### config.mk
export PLATFORM = ihp-sg13g2
export DESIGN_NAME = rr_arb_mux
export DESIGN_NICKNAME = d
export VERILOG_FILES = /design/src/rtl/rr_arb_mux.sv
export SDC_FILE = /design/constraint.sdc
export NUM_CORES = 1
export LEC_CHECK = 0
export ABC_CLOCK_PERIOD_IN_PS = 1200
export BUFFER_PORTS_ARGS = -buffer_cell sg13g2_buf_1
export CORE_UTILIZATION = 30
export DETAILED_ROUTE_END_ITERATION = 10
export GPL_TIMING_DRIVEN = 0
export PLACE_DENSITY = 0.63
export SLEW_MARGIN = 20
export SYNTH_ARGS = -nofsm -noshare
export SYNTH_HDL_FRONTEND = slang
export SYNTH_SLANG_ARGS = --single-unit
### constraint.sdc
create_clock -name clk -period 1.2 [get_ports clk]
set_input_delay 0.06 -clock clk [delete_from_list [all_inputs] [get_ports clk]]
set_output_delay 0.06 -clock clk [all_outputs]
set_load 0.005 [all_outputs]
### src/rtl/rr_arb_mux.sv
// N-input valid/ready multiplexer whose select comes from an internal round-robin
// arbiter, feeding a single registered output stage that sustains one beat per cycle.
module rr_arb_mux #(
  parameter int  N_INS     = 4,
  parameter int  WIDTH     = 32,
  localparam int SEL_WIDTH = $clog2(N_INS)
) (
  input  logic                            clk,
  input  logic                            rst_aL,
  input  logic [N_INS-1:0]                in_valid,
  input  logic [N_INS-1:0][WIDTH-1:0]     ins,
  output logic [N_INS-1:0]                in_ready,
  output logic                            out_valid,
  output logic [WIDTH-1:0]                out,
  output logic [SEL_WIDTH-1:0]            out_sel,
  input  logic                            out_ready
);

  // One spare bit so last_grant + offset never overflows before the modulo fold.
  localparam int                 CAND_WIDTH = SEL_WIDTH + 1;
  localparam logic [SEL_WIDTH:0] N_EXT      = CAND_WIDTH'(N_INS);
  localparam logic [SEL_WIDTH-1:0] LAST_INIT = SEL_WIDTH'(N_INS - 1);

  logic [SEL_WIDTH-1:0] last_grant;
  logic [SEL_WIDTH-1:0] grant_idx;
  logic                 grant_any;
  logic [SEL_WIDTH:0]   cand;
  logic [N_INS-1:0]     grant;
  logic                 can_load;
  logic                 load;

  assign can_load = !out_valid || out_ready;
  assign load     = grant_any && can_load;

  // Rotating priority search: channel last_grant+1 first, wrapping modulo N_INS.
  // NOTE: every variable assigned in always_comb gets a default at the top,
  // otherwise paths that skip an assignment infer a latch.
  always_comb begin
    grant_any = 1'b0;
    grant_idx = '0;
    cand      = '0;
    for (int k = 1; k <= N_INS; k++) begin
      cand = {1'b0, last_grant} + CAND_WIDTH'(k);
      if (cand >= N_EXT) cand = cand - N_EXT;
      if (!grant_any && in_valid[cand[SEL_WIDTH-1:0]]) begin
        grant_any = 1'b1;
        grant_idx = cand[SEL_WIDTH-1:0];
      end
    end
  end

  always_comb begin
    grant            = '0;
    grant[grant_idx] = grant_any;
  end

  // Gated by reset so no requester sees an accept while the block is held in reset.
  assign in_ready = grant & {N_INS{can_load && rst_aL}};

  // NOTE: state is written with non-blocking assignments so every register samples
  // pre-edge values; the datapath register is reset too because out=0 is observable.
  always_ff @(posedge clk or negedge rst_aL) begin
    if (!rst_aL) begin
      out_valid  <= 1'b0;
      out        <= '0;
      out_sel    <= '0;
      last_grant <= LAST_INIT;
    end else if (load) begin
      out_valid  <= 1'b1;
      out        <= ins[grant_idx];
      out_sel    <= grant_idx;
      last_grant <= grant_idx;
    end else if (out_ready) begin
      out_valid  <= 1'b0;
    end
  end

  a_ready_onehot : assert property (@(posedge clk) disable iff (!rst_aL)
    $onehot0(in_ready));

  a_stall_holds : assert property (@(posedge clk) disable iff (!rst_aL)
    (out_valid && !out_ready) |=> (out_valid && $stable(out) && $stable(out_sel)));

endmodule

### ihp-sg13g2_excerpts/config.mk
# Excerpt of ihp-sg13g2/config.mk
# The design's config.mk overrides what is set with ?=.
export DONT_USE_CELLS += \
sg13g2_lgcp_1 \
sg13g2_sighold \
sg13g2_slgcp_1 \
sg13g2_dfrbp_2
export CORE_MARGIN ?= 17.5
export PLACE_DENSITY ?= 0.65
export MIN_ROUTING_LAYER    ?= Metal2
export MAX_ROUTING_LAYER    ?= Metal5
### ihp-sg13g2_excerpts/tech.lef
# Excerpt of ihp-sg13g2/lef/sg13g2_tech.lef
LAYER Metal1
  TYPE ROUTING ;
  DIRECTION HORIZONTAL ;
  PITCH 0.42 ;
  WIDTH 0.16 ;
END Metal1
LAYER Metal2
  TYPE ROUTING ;
  DIRECTION VERTICAL ;
  PITCH 0.48 ;
  WIDTH 0.20 ;
END Metal2
LAYER Metal3
  TYPE ROUTING ;
  DIRECTION HORIZONTAL ;
  PITCH 0.42 ;
  WIDTH 0.20 ;
END Metal3
LAYER Metal4
  TYPE ROUTING ;
  DIRECTION VERTICAL ;
  PITCH 0.48 ;
  WIDTH 0.20 ;
END Metal4
LAYER Metal5
  TYPE ROUTING ;
  DIRECTION HORIZONTAL ;
  PITCH 0.42 ;
  WIDTH 0.20 ;
END Metal5
# Excerpt of ihp-sg13g2/lef/sg13g2_stdcell.lef
SITE CoreSite
  CLASS CORE ;
  SIZE 0.48 BY 3.78 ;
END CoreSite
### ihp-sg13g2_excerpts/setRC.tcl
# Excerpt of ihp-sg13g2/setRC.tcl
# Resistance in kohm and capacitance in pF, per um of wire. Final timing uses extracted values instead.
set_layer_rc -layer Metal2 -resistance 2.53519E-03 -capacitance 1.69121E-04
set_layer_rc -layer Metal3 -resistance 1.54329E-03 -capacitance 1.82832E-04
set_layer_rc -layer Metal4 -resistance 6.31424E-04 -capacitance 1.66454E-04
set_layer_rc -layer Metal5 -resistance 6.84051E-04 -capacitance 8.57431E-05
set_wire_rc -signal -resistance 2.07259E-03 -capacitance 1.73072E-04
set_wire_rc -clock -resistance 2.48603E-03 -capacitance 1.44812E-04
### ihp-sg13g2_excerpts/cells.lib
/* Excerpt of the cell library that the flow read, with its values unchanged. Cells: for some kinds
   of gate, the type with the most total area after synthesis of run 1. It also covers part of the
   worst setup path after layout of run 1. Some of that path's arcs have their delay table, with
   only the index points near the path's slews and loads. Other cells, attributes and tables are
   omitted. */
/* ihp-sg13g2/lib/sg13g2_stdcell_typ_1p20V_25C.lib */
library (sg13g2_stdcell_typ_1p20V_25C) {
  delay_model : table_lookup;
  capacitive_load_unit (1,pf);
  leakage_power_unit : "1pW";
  time_unit : "1ns";
  voltage_unit : "1V";
  nom_temperature : 25;
  nom_voltage : 1.2;
  operating_conditions (sg13g2_stdcell_typ_1p20V_25C) {
    process : 1;
    temperature : 25;
    voltage : 1.2;
  }
  lu_table_template (TIMING_DELAY_7x7ds1) {
    variable_1 : input_net_transition;
    variable_2 : total_output_net_capacitance;
  }
  cell (sg13g2_a21oi_1) {
    area : 9.072;
    pin (Y) {
      direction : "output";
      function : "!((A1*A2)+B1)";
      timing () {
        related_pin : "A2";
        timing_sense : negative_unate;
        timing_type : combinational;
        cell_rise (TIMING_DELAY_7x7ds1) {
          index_1 ("0.0186, 0.0966");
          index_2 ("0.001, 0.0234, 0.039");
          values ( \
            "0.0549455, 0.186451, 0.276798", \
            "0.0831245, 0.219637, 0.310125" \
          );
        }
      }
    }
    pin (A1) {
      direction : "input";
      capacitance : 0.00301392;
    }
    pin (A2) {
      direction : "input";
      capacitance : 0.00304949;
    }
    pin (B1) {
      direction : "input";
      capacitance : 0.00287829;
    }
  }
  cell (sg13g2_and4_1) {
    area : 14.5152;
    pin (X) {
      direction : "output";
      function : "(A*B*C*D)";
      timing () {
        related_pin : "D";
        timing_sense : positive_unate;
        timing_type : combinational;
        cell_rise (TIMING_DELAY_7x7ds1) {
          index_1 ("0.174, 0.3294, 0.6408");
          index_2 ("0.001, 0.0234");
          values ( \
            "0.188147, 0.272422", \
            "0.219707, 0.306693", \
            "0.266848, 0.358678" \
          );
        }
      }
    }
    pin (A) {
      direction : "input";
      capacitance : 0.00236977;
    }
    pin (B) {
      direction : "input";
      capacitance : 0.00249579;
    }
    pin (C) {
      direction : "input";
      capacitance : 0.00249119;
    }
    pin (D) {
      direction : "input";
      capacitance : 0.00249915;
    }
  }
  cell (sg13g2_buf_16) {
    area : 45.36;
    pin (X) {
      direction : "output";
      function : "A";
      timing () {
        related_pin : "A";
        timing_sense : positive_unate;
        timing_type : combinational;
        cell_rise (TIMING_DELAY_7x7ds1) {
          index_1 ("0.0186, 0.0966");
          index_2 ("0.001, 0.3744");
          values ( \
            "0.0559696, 0.129942", \
            "0.09361, 0.168776" \
          );
        }
      }
    }
    pin (A) {
      direction : "input";
      capacitance : 0.0170499;
    }
  }
  cell (sg13g2_dfrbpq_1) {
    area : 48.9888;
    cell_leakage_power : 510.516;
    pin (Q) {
      direction : "output";
      function : "IQ";
    }
    pin (CLK) {
      direction : "input";
      capacitance : 0.00276968;
    }
    pin (D) {
      direction : "input";
      capacitance : 0.00141962;
    }
    pin (RESET_B) {
      direction : "input";
      capacitance : 0.00508666;
    }
    ff (IQ,IQN) {
      clear : "RESET_B'";
      clocked_on : "CLK";
      next_state : "D";
    }
  }
  cell (sg13g2_dfrbpq_2) {
    area : 50.8032;
    pin (Q) {
      direction : "output";
      function : "IQ";
      timing () {
        related_pin : "CLK";
        timing_sense : non_unate;
        timing_type : rising_edge;
        cell_rise (TIMING_DELAY_7x7ds1) {
          index_1 ("0.0186, 0.0966");
          index_2 ("0.001, 0.0468");
          values ( \
            "0.167479, 0.239245", \
            "0.205028, 0.276785" \
          );
        }
      }
    }
    pin (CLK) {
      direction : "input";
      capacitance : 0.00277906;
    }
    pin (D) {
      direction : "input";
      capacitance : 0.00142328;
    }
    pin (RESET_B) {
      direction : "input";
      capacitance : 0.00513072;
    }
    ff (IQ,IQN) {
      clear : "RESET_B'";
      clocked_on : "CLK";
      next_state : "D";
    }
  }
  cell (sg13g2_inv_1) {
    area : 5.4432;
    cell_leakage_power : 63.0032;
    pin (Y) {
      direction : "output";
      function : "!(A)";
    }
    pin (A) {
      direction : "input";
      capacitance : 0.00286745;
    }
  }
  cell (sg13g2_mux2_1) {
    area : 18.144;
    cell_leakage_power : 246.339;
    pin (X) {
      direction : "output";
      function : "(!S*A0)+(S*A1)";
    }
    pin (A0) {
      direction : "input";
      capacitance : 0.00278055;
    }
    pin (A1) {
      direction : "input";
      capacitance : 0.00288461;
    }
    pin (S) {
      direction : "input";
      capacitance : 0.00505031;
    }
  }
  cell (sg13g2_nand2_1) {
    area : 7.2576;
    pin (Y) {
      direction : "output";
      function : "!(A*B)";
      timing () {
        related_pin : "A";
        timing_sense : negative_unate;
        timing_type : combinational;
        cell_fall (TIMING_DELAY_7x7ds1) {
          index_1 ("0.0186, 0.0966");
          index_2 ("0.001, 0.0234");
          values ( \
            "0.0301493, 0.124142", \
            "0.0529312, 0.165599" \
          );
        }
      }
    }
    pin (A) {
      direction : "input";
      capacitance : 0.00288593;
    }
    pin (B) {
      direction : "input";
      capacitance : 0.00297812;
    }
  }
  cell (sg13g2_nand2b_1) {
    area : 9.072;
    cell_leakage_power : 128.618;
    pin (Y) {
      direction : "output";
      function : "!(!A_N*B)";
    }
    pin (A_N) {
      direction : "input";
      capacitance : 0.00224218;
    }
    pin (B) {
      direction : "input";
      capacitance : 0.00302537;
    }
  }
  cell (sg13g2_o21ai_1) {
    area : 9.072;
    cell_leakage_power : 126.64;
    pin (Y) {
      direction : "output";
      function : "!((A1+A2)*B1)";
    }
    pin (A1) {
      direction : "input";
      capacitance : 0.00337155;
    }
    pin (A2) {
      direction : "input";
      capacitance : 0.0033406;
    }
    pin (B1) {
      direction : "input";
      capacitance : 0.00320963;
    }
  }
}
[Use of the excerpt's cells after synthesis of run 1]
Cells by type
  dfrbpq_1: number 37, area 1812.6 µm²
  o21ai_1: number 117, area 1061.4 µm²
  mux2_1: number 32, area 580.6 µm²
  inv_1: number 90, area 489.9 µm²
  nand2b_1: number 32, area 290.3 µm²
  nand2_1: number 33, area 239.5 µm²
  a21oi_1: number 13, area 117.9 µm²
  and4_1: number 1, area 14.5 µm²
  other types (15): number 143, area 1493.2 µm²
  all cells: number 498, area 6100.0 µm²

[Worst setup path after layout of run 1, arc by arc]
Extracted parasitics: loads include the wires, and delays are computed at the effective capacitance, not at the whole load.
Start of the path
  kind: register -> output
  clock arrival at the launching flip-flop: 0.1747 ns
Arcs
  dfrbpq_2: arc CLK to Q, edge in and out rise to rise, input wire delay 0.0000 ns, slew at the input 0.0295 ns, fanout 2, load 0.0132 pF, arc delay 0.1918 ns
  buf_8: arc A to X, edge in and out rise to rise, input wire delay 0.0001 ns, slew at the input 0.0403 ns, fanout 2, load 0.0253 pF, arc delay 0.0758 ns
  buf_16: arc A to X, edge in and out rise to rise, input wire delay 0.0004 ns, slew at the input 0.0264 ns, fanout 6, load 0.0256 pF, arc delay 0.0646 ns
  buf_1: arc A to X, edge in and out rise to rise, input wire delay 0.0004 ns, slew at the input 0.0206 ns, fanout 2, load 0.0138 pF, arc delay 0.0878 ns
  nand2_1: arc A to Y, edge in and out rise to fall, input wire delay 0.0003 ns, slew at the input 0.0640 ns, fanout 2, load 0.0075 pF, arc delay 0.0738 ns
  a21oi_1: arc A2 to Y, edge in and out fall to rise, input wire delay 0.0000 ns, slew at the input 0.0596 ns, fanout 5, load 0.0267 pF, arc delay 0.2228 ns
  and4_1: arc D to X, edge in and out rise to rise, input wire delay 0.0004 ns, slew at the input 0.2402 ns, fanout 1, load 0.0054 pF, arc delay 0.2182 ns
  buf_1: arc A to X, edge in and out rise to rise, input wire delay 0.0001 ns, slew at the input 0.0511 ns, fanout 1, load 0.0090 pF, arc delay 0.0870 ns
End of the path
  arrival time: 1.1985 ns
  data required time: 1.1400 ns
  setup slack: -0.0585 ns

==> results of run 1 <==
## cell type report
type	count	area (um^2)
multi-input cells	331	3333
plain buffers	36	602.4
clock buffers	9	212.3
fillers	1316	11230
repair buffers	230	2170
flip-flops and latches	37	1814
inverters	90	489.9
clock inverters	3	16.33
## routing by layer
| metal | global-route usage | up-vias | routed length [um] |
|---|---|---|---|
| Metal5 | 0 | - | 2 |
| Metal4 | 0 | 2 | 215 |
| Metal3 | 0.1414 | 56 | 9139 |
| Metal2 | 0.1928 | 1687 | 9937 |
| Metal1 | - | 2115 | - |
## sequential cells by signal (all words and copies together), names as in the netlist
signal / flops
out: 32
out_valid: 1
last_grant: 2
out_sel: 2
## what timing repair did
action,4_1_cts,5_1_grt
pin swaps,14,16
setup buffers,19,8
endpoints found under the setup margin,38,38
gates resized for setup,68,26
## cell usage after synthesis, drive strengths merged
cell,instances,area [um^2]
a21o,6,76.20
a21oi,13,117.9
a221oi,5,72.58
a22oi,1,10.85
and2,28,254.0
and4,1,14.52
buf,40,526.2
dfrbpq,37,1813
inv,90,489.9
mux2,32,580.6
nand2,33,239.5
nand2b,32,290.3
nand3,9,81.65
nor2,14,105.2
nor2b,5,45.36
nor3,32,290.3
o21ai,117,1061
or2,2,18.14
or3,1,12.70
## critical path, cell delays in order, from the launching register on
cell      delay [ps]
dfrbpq_2         190
buf_8             80
buf_16            60
buf_1             90
nand2_1           70
a21oi_1          220
and4_1           220
buf_1             90
## through the flow
step / std cells / cell area [um^2]
2_1_floorplan: 498 / 6100
3_3_place_gp: 669 / 7341
3_5_place_dp: 709 / 7631
4_1_cts: 732 / 8366
5_1_grt: 736 / 8638
6_report: 736 / 8638
## cells by family after synthesis
| family | after synthesis | synth area share |
|---|---|---|
| buffers and inverters | 130 | 0.1666 |
| AND/OR/NAND/NOR | 157 | 0.2216 |
| flip-flops | 37 | 0.2971 |
| AO/OA/AOI/OAI | 142 | 0.2195 |
| multiplexers | 32 | 0.09518 |
## where the power goes
part           switching, mW  internal, mW
clock                  0.379         0.558
combinational          0.972          1.22
sequential            0.0825          2.01
## worst paths after layout
kind / startpoint / end / slack [ps]
min: in_valid[3] / out_valid / 90
min reg2reg: out_sel[0] / out_sel[0] / 300
max in group asynchronous: rst_aL / out[10] / 540
max reg2reg: last_grant[1] / out[29] / -60
min in group asynchronous: rst_aL / out[3] / 240
max: last_grant[1] / in_ready[1] / -60
==> impl_metrics.env, run 1 <==
export IMPL_final_cell_mix="buf_1 (202), o21ai_1 (117), inv_1 (93), dfrbpq_1 (36)"
export IMPL_fin_crit_ps=1258
export IMPL_dp_hpwl_mm=16.11
export IMPL_dr_pass1_iters=4
export IMPL_yosysUniqueCellTypes=23
export IMPL_synth_warnings=1
export IMPL_relSlewSlack=0.9011
export IMPL_drv_slew=0
export IMPL_ir_worst_vdd_mv=7.171
export IMPL_hold_buffers=0
export IMPL_routed_wirelength_mm=19.30
export IMPL_clk_latency_ps=180
export IMPL_dieArea_mm2=0.03154
export IMPL_layout_drive_gt1_share=0.1155
export IMPL_vias=3860
export IMPL_num_rows=37
export IMPL_place_ws_ps=-593.8
export IMPL_numClockSinks=37
export IMPL_htree_levels=3
export IMPL_outcome="complete, but fails checks"
export IMPL_powerDensity_mw_per_mm2=604.6
export IMPL_layout_nets=870
export IMPL_p_leak_nw=750.2
export IMPL_grt_overflow_total=0
export IMPL_drv_fanout=0
export IMPL_setup_tns_ps=-709.2
export IMPL_syn_to_final_growth_pct=41.61
export IMPL_crit_arrival_ps=1200
export IMPL_required_ps=1140
export IMPL_tap_cells=0
export IMPL_fin_ws_ps=-58.48
export IMPL_fin_crit_sh=1.049
export IMPL_tightest_slew_ps=248.1
export IMPL_holdWs_ps=88.28
export IMPL_core_area_mm2=0.01987
export IMPL_syn_area_mm2=0.006100
export IMPL_yosysSeqAreaShare=0.2971
export IMPL_diodes=0
export IMPL_reg2reg_depth=11
export IMPL_grt_pass1_wl_mm=28.78
export IMPL_crit_type="flip-flop to output pin"
export IMPL_hold_viol=0
export IMPL_grt_use_total=0.08235
export IMPL_die_x_um=177.6
export IMPL_syn_num_nets=633
export IMPL_setup_viol=32
export IMPL_clockBufferDepth=2
export IMPL_drt_antenna_violating_nets=0
export IMPL_wire_per_inst_um=26.22
export IMPL_via_per_inst=5.245
export IMPL_clk_pin_slew_ps=30
export IMPL_layout_commonest_cell="buf_1"
export IMPL_final_util=0.4347
export IMPL_synthCells=498
export IMPL_hold_path_class="primary input to flip-flop"
export IMPL_drc=0
export IMPL_rsz0062_at_grt="true"
export IMPL_p_total_mw=5.223
export IMPL_io_pins=174
export IMPL_grt_pass1_vias=4168
export IMPL_cp_max_fo=6
export IMPL_cts_tree="done"
export IMPL_cp_end_kind="output pin"
export IMPL_syn_area_per_cell_um2=12.25
export IMPL_root_buffer="buf_8"
export IMPL_violations="negative setup slack"
export IMPL_maxCapViolations=0
export IMPL_die_h_um=177.6
export IMPL_min_delay_path_depth=3
export IMPL_synth_seq_cells=37
export IMPL_numCtsBuffers=9
export IMPL_cp_start_kind="flip-flop"
export IMPL_skew_ps=2.904
export IMPL_grt_max_degree=9
export IMPL_floorplan_initialDensity=0.3070
export IMPL_portBuffers=171
export IMPL_drtIter0Drc=137
export IMPL_fmax_mhz=794.6
export IMPL_antenna_found_initial=0
export IMPL_gp_congestion=0.5589
(Power assumes the default switching activity.)
==> run 2: changes to the inputs <==
--- a/config.mk
+++ b/config.mk
@@ -11,6 +11,7 @@
 export DETAILED_ROUTE_END_ITERATION = 10
 export GPL_TIMING_DRIVEN = 0
 export PLACE_DENSITY = 0.63
+export SKIP_CTS_REPAIR_TIMING = 1
 export SLEW_MARGIN = 20
 export SYNTH_ARGS = -nofsm -noshare
 export SYNTH_HDL_FRONTEND = slang
==> run 2 against run 1 <==
The run still ends with negative setup slack unresolved. Hold slack gained 3.1 ps. Final cell count is 0.41% higher. Non-clock buffer count increased by 3. Die area unchanged. Combinational power rose by 3%. Design area increased by 1.3%. Critical path type unchanged. Largest cell class unchanged. Largest power group unchanged. Highest routed layer is now Metal4.
==> impl_metrics.env, run 2 (synthesized netlist as in run 1, its figures left out) <==
export IMPL_p_total_mw=5.294
export IMPL_vias=3885
export IMPL_clk_latency_ps=180
export IMPL_skew_ps=3.825
export IMPL_gp_congestion=0.5589
export IMPL_layout_drive_gt1_share=0.1272
export IMPL_tap_cells=0
export IMPL_fin_crit_ps=1277
export IMPL_grt_overflow_total=0
export IMPL_crit_type="flip-flop to output pin"
export IMPL_clk_pin_slew_ps=30
export IMPL_min_from="in_valid[3]"
export IMPL_num_rows=37
export IMPL_setup_viol=28
export IMPL_drtIter0Drc=141
export IMPL_numClockSinks=37
export IMPL_tightest_slew_ps=242.6
export IMPL_largest_reg_flops=32
export IMPL_setup_tns_ps=-855.4
export IMPL_io_pins=174
export IMPL_drc=0
export IMPL_drv_slew=0
export IMPL_violations="negative setup slack"
export IMPL_via_per_inst=5.257
export IMPL_dp_hpwl_mm=16.11
export IMPL_antenna_found_initial=0
export IMPL_dr_pass1_iters=4
export IMPL_clockBufferDepth=2
export IMPL_grt_use_total=0.08122
export IMPL_relSlewSlack=0.9032
export IMPL_routed_wirelength_mm=19.51
export IMPL_powerDensity_mw_per_mm2=605.1
export IMPL_rsz0062_at_grt="true"
export IMPL_final_cell_mix="buf_1 (200), o21ai_1 (117), inv_1 (93), dfrbpq_1 (36)"
export IMPL_critical_path_top_delay_family="buffers and inverters"
export IMPL_stdcell_area_mm2=0.008749
export IMPL_layout_commonest_cell="buf_1"
export IMPL_diodes=0
export IMPL_grt_pass1_wl_mm=28.33
export IMPL_ir_worst_vdd_mv=8.229
export IMPL_die_x_um=177.6
export IMPL_layout_nets=873
export IMPL_numCtsBuffers=9
export IMPL_holdWs_ps=91.41
export IMPL_die_h_um=177.6
export IMPL_grt_pass1_vias=4108
export IMPL_floorplan_initialDensity=0.3070
export IMPL_drv_fanout=0
export IMPL_placed_cell_area_mm2=0.007631
export IMPL_portBuffers=171
export IMPL_hold_path_class="primary input to flip-flop"
export IMPL_dieArea_mm2=0.03154
export IMPL_syn_to_final_growth_pct=43.43
export IMPL_drt_antenna_violating_nets=0
export IMPL_wire_per_inst_um=26.40
export IMPL_htree_levels=3
export IMPL_required_ps=1140
export IMPL_path_cells="buf_8 -> buf_16 -> a221oi_1 -> buf_4 -> buf_16 -> buf_16 -> buf_16 -> nor3_2 -> buf_2"
export IMPL_fin_ws_ps=-77.18
export IMPL_crit_arrival_ps=1220
export IMPL_cts_tree="done"
export IMPL_fmax_mhz=783.0
export IMPL_hold_viol=0
export IMPL_largest_register="out"
export IMPL_r2r_start="last_grant[1]"
export IMPL_cp_max_fo=8
export IMPL_grt_max_degree=9
export IMPL_maxCapViolations=0
export IMPL_core_area_mm2=0.01987
export IMPL_place_ws_ps=-593.8
export IMPL_cp_end_kind="output pin"
export IMPL_fin_crit_sh=1.064
export IMPL_n_fill_cell=1320
export IMPL_slowest_delay_ps=200
export IMPL_cp_num_buf_inv=7
export IMPL_crit_top_cell="buf_16"
export IMPL_cp_startpoint="last_grant[1]"
export IMPL_p_leak_nw=744.2
export IMPL_outcome="complete, but fails checks"
export IMPL_reg_largest_list="out x32, last_grant x2, out_sel x2"
export IMPL_cp_slowest_cell="a221oi_1"
export IMPL_root_buffer="buf_8"
export IMPL_cp_start_kind="flip-flop"
==> run 2: area by class of cell <==
cell class	instances	area (um^2)	share of cell area
Timing Repair Buffer	232	2224	0.2543
Buffer	37	640.5	0.07321
Inverter	90	489.9	0.05599
Clock buffer	9	212.3	0.02426
Sequential cell	37	1814	0.2074
Clock inverter	3	16.33	0.001866
Multi-Input combinational cell	331	3351	0.3830
==> run 2: routing by layer <==
layer | up-vias | share of wire | wire length (um) | global-route usage
Metal5 | - | 0 | 0 | 0
Metal4 | 0 | 0.0097 | 189 | 0
Metal2 | 1710 | 0.52 | 10130 | 0.1897
Metal1 | 2124 | - | - | -
Metal3 | 51 | 0.47 | 9190 | 0.1397
==> run 2: worst reg2reg max path, stage by stage, from the launching register on <==
cell and delay (ps):
dfrbpq_2 190, buf_8 80, buf_16 70, a221oi_1 200
buf_4 170, buf_16 80, buf_2 90, buf_16 80
nor3_1 40, o21ai_1 90, o21ai_1 60
==> run 2: through the flow <==
stage	utilization	cells
floorplan	-	498
global placement	0.3694	669
detailed placement	0.3840	709
CTS	0.3955	721
global route	0.4403	739
finish	0.4403	739
==> run 2: final timing paths <==
path / endpoint / slack (ps) / cells past startpoint
max in group asynchronous: out[10] / 550 / 3
worst min register to register: out_sel[0] / 300 / 2
min in group asynchronous: out[3] / 240 / 2
worst min-delay path: out_valid / 90 / 3
worst max-delay path: in_ready[3] / -80 / 9
worst max register to register: out[11] / -70 / 10
==> run 2: power by group <==
part           switching (mW)  internal, mW
clock                   0.387         0.558
sequential             0.0836          2.01
combinational           0.988          1.26
==> run 3: changes to the inputs <==
--- a/config.mk
+++ b/config.mk
@@ -7,10 +7,11 @@
 export LEC_CHECK = 0
 export ABC_CLOCK_PERIOD_IN_PS = 1200
 export BUFFER_PORTS_ARGS = -buffer_cell sg13g2_buf_1
-export CORE_UTILIZATION = 30
+export CAP_MARGIN = 20
+export CORE_UTILIZATION = 45
 export DETAILED_ROUTE_END_ITERATION = 10
 export GPL_TIMING_DRIVEN = 0
-export PLACE_DENSITY = 0.63
+export PLACE_DENSITY = 0.84
 export SKIP_CTS_REPAIR_TIMING = 1
 export SLEW_MARGIN = 20
 export SYNTH_ARGS = -nofsm -noshare
==> run 3 against run 2 <==
The run still ends with negative setup slack unresolved. Maximum frequency fell by 4.6%. Via count is 7.3% higher. Combinational power grew 2%. Core utilization increased by 22 points. First-iteration DRC count grew to 2.7 times the previous value. Hold slack lost 46 ps. Global-route usage up 2.6 points. Die area down 27%. Critical endpoint unchanged.
==> impl_metrics.env, run 3 (synthesized netlist as in run 1, its figures left out) <==
export IMPL_p_total_mw=5.023
export IMPL_clk_pin_slew_ps=50
export IMPL_largest_reg_flops=32
export IMPL_antenna_found_initial=0
export IMPL_wire_per_inst_um=25.87
export IMPL_clockBufferDepth=2
export IMPL_fin_crit_sh=1.115
export IMPL_gp_congestion=0.5699
export IMPL_powerDensity_mw_per_mm2=573.3
export IMPL_clockPowerShare=0.124
export IMPL_largest_register="out"
export IMPL_hold_viol=0
export IMPL_ir_worst_vdd_mv=10.21
export IMPL_dr_pass1_iters=5
export IMPL_p_leak_nw=338.6
export IMPL_syn_to_final_growth_pct=43.63
export IMPL_die_x_um=151.4
export IMPL_fin_crit_ps=1338
export IMPL_via_per_inst=5.595
export IMPL_n_fill_cell=722
export IMPL_wl_metal3_mm=8.287
export IMPL_htree_levels=3
export IMPL_root_buffer="buf_4"
export IMPL_drtIter0Drc=376
export IMPL_skew_ps=8.660
export IMPL_dr_wl_metal4_mm=1.021
export IMPL_setup_viol=34
export IMPL_tap_cells=0
export IMPL_reg2reg_to="out[0]"
export IMPL_drv_slew=0
export IMPL_numClockSinks=37
export IMPL_switchingPower_mw=1.439
export IMPL_drt_antenna_violating_nets=0
export IMPL_worstHoldEndpoint="out_valid"
export IMPL_grt_pass1_wl_mm=28.12
export IMPL_num_rows=30
export IMPL_die_h_um=151.4
export IMPL_crit_type="flip-flop to output pin"
export IMPL_relSlewSlack=0.8978
export IMPL_reg_largest_list="out x32, last_grant x2, out_sel x2"
export IMPL_layout_nets=879
export IMPL_r2r_start="last_grant[0]"
export IMPL_fin_ws_ps=-138.3
export IMPL_final_cell_mix="buf_1 (210), o21ai_1 (117), inv_1 (93), dfrbpq_1 (35)"
export IMPL_cp_end_kind="output pin"
export IMPL_fmax_mhz=747.2
export IMPL_placed_cell_area_mm2=0.007631
export IMPL_drv_fanout=0
export IMPL_rsz0062_at_grt="true"
export IMPL_cp_start_kind="flip-flop"
export IMPL_vias=4168
export IMPL_reg2reg_depth=10
export IMPL_diodes=0
export IMPL_grt_max_degree=9
export IMPL_p_seq_frac=0.419
export IMPL_routed_wirelength_mm=19.27
export IMPL_stdcell_area_mm2=0.008762
export IMPL_grt_pass1_vias=4113
export IMPL_violations="negative setup slack"
export IMPL_dp_hpwl_mm=15.61
export IMPL_layout_drive_gt1_share=0.1208
export IMPL_outcome="complete, but fails checks"
export IMPL_tightest_slew_ps=256.2
export IMPL_swShare=0.2864
export IMPL_layout_commonest_cell="buf_1"
export IMPL_min_from="in_valid[3]"
export IMPL_clk_latency_ps=240
export IMPL_intPower_mw=3.584
export IMPL_drc=0
export IMPL_min_delay_path_depth=3
export IMPL_rrSetupSlack_ps=-130
export IMPL_numCtsBuffers=9
export IMPL_io_pins=174
export IMPL_drt_metal2_wl_mm=9.965
export IMPL_floorplan_initialDensity=0.4631
export IMPL_crit_arrival_ps=1280
export IMPL_required_ps=1140
export IMPL_maxCapViolations=0
export IMPL_portBuffers=171
export IMPL_grt_use_total=0.1076
export IMPL_hold_path_class="primary input to flip-flop"
export IMPL_cts_tree="done"
export IMPL_core_area_mm2=0.01317
export IMPL_grt_overflow_total=0
export IMPL_cp_max_fo=8
export IMPL_dieArea_mm2=0.02293
export IMPL_pwr_share_comb=0.457
-- run 3: worst max path at each step --
stage / endpoint / start / slack (ps)
after floorplan: out[10] / last_grant[0] / 150
after global placement: in_ready[0] / rst_aL / -340
after detailed placement: out[3] / last_grant[1] / -640
after CTS: in_ready[3] / last_grant[1] / -740
after global routing: in_ready[3] / last_grant[0] / -200
final: in_ready[3] / last_grant[0] / -140
-- run 3: cell type report --
type / instances / area (um^2) / area share
multi-input cells: 331 / 3349 / 0.3823
repair buffers: 237 / 2304 / 0.2630
flip-flops and latches: 37 / 1816 / 0.2073
plain buffers: 38 / 655.0 / 0.07476
inverters: 90 / 489.9 / 0.05591
clock buffers: 9 / 130.6 / 0.01491
clock inverters: 3 / 16.33 / 0.001864
-- run 3: routing by layer --
metal	vias to the layer above	track usage	share of wire
Metal1	2128	-	-
Metal2	1862	0.2754	0.52
Metal3	178	0.1663	0.43
Metal4	0	0.001972	0.053
Metal5	-	0	0
-- run 3: power by group through the flow --
| stage | logic [mW] | clock network, mW | registers, mW |
|---|---|---|---|
| floorplan | 1.05 | 0 | 2.11 |
| global placement | 1.53 | 0 | 2.10 |
| detailed placement | 1.68 | 0 | 2.11 |
| CTS | 1.69 | 0.627 | 2.09 |
| global route | 2.47 | 0.679 | 2.13 |
| finish | 2.30 | 0.622 | 2.10 |
-- run 3: critical path, stage by stage, from the launching register on --
cell and delay (ps):
dfrbpq_2 240, nand2_2 80, a221oi_1 230, buf_4 180
buf_16 80, buf_16 60, buf_16 60, nor3_2 30
buf_2 80
-- run 3: through the flow --
| stage | worst slack [ps] | utilization | cells | hold WS [ps] | TNS [ps] |
|---|---|---|---|---|---|
| 6_report | -138.3 | 0.6652 | 745 | 45.00 | -2186 |
| 3_3_place_gp | -337.6 | 0.5573 | 669 | 273.7 | -3381 |
| 2_1_floorplan | 151.7 | - | 498 | 157.0 | 0 |
| 4_1_cts | -744.7 | 0.5905 | 721 | 31.28 | -15100 |
| 5_1_grt | -204.4 | 0.6652 | 745 | 31.73 | -4444 |
| 3_5_place_dp | -637.2 | 0.5793 | 709 | 276.3 | -13880 |
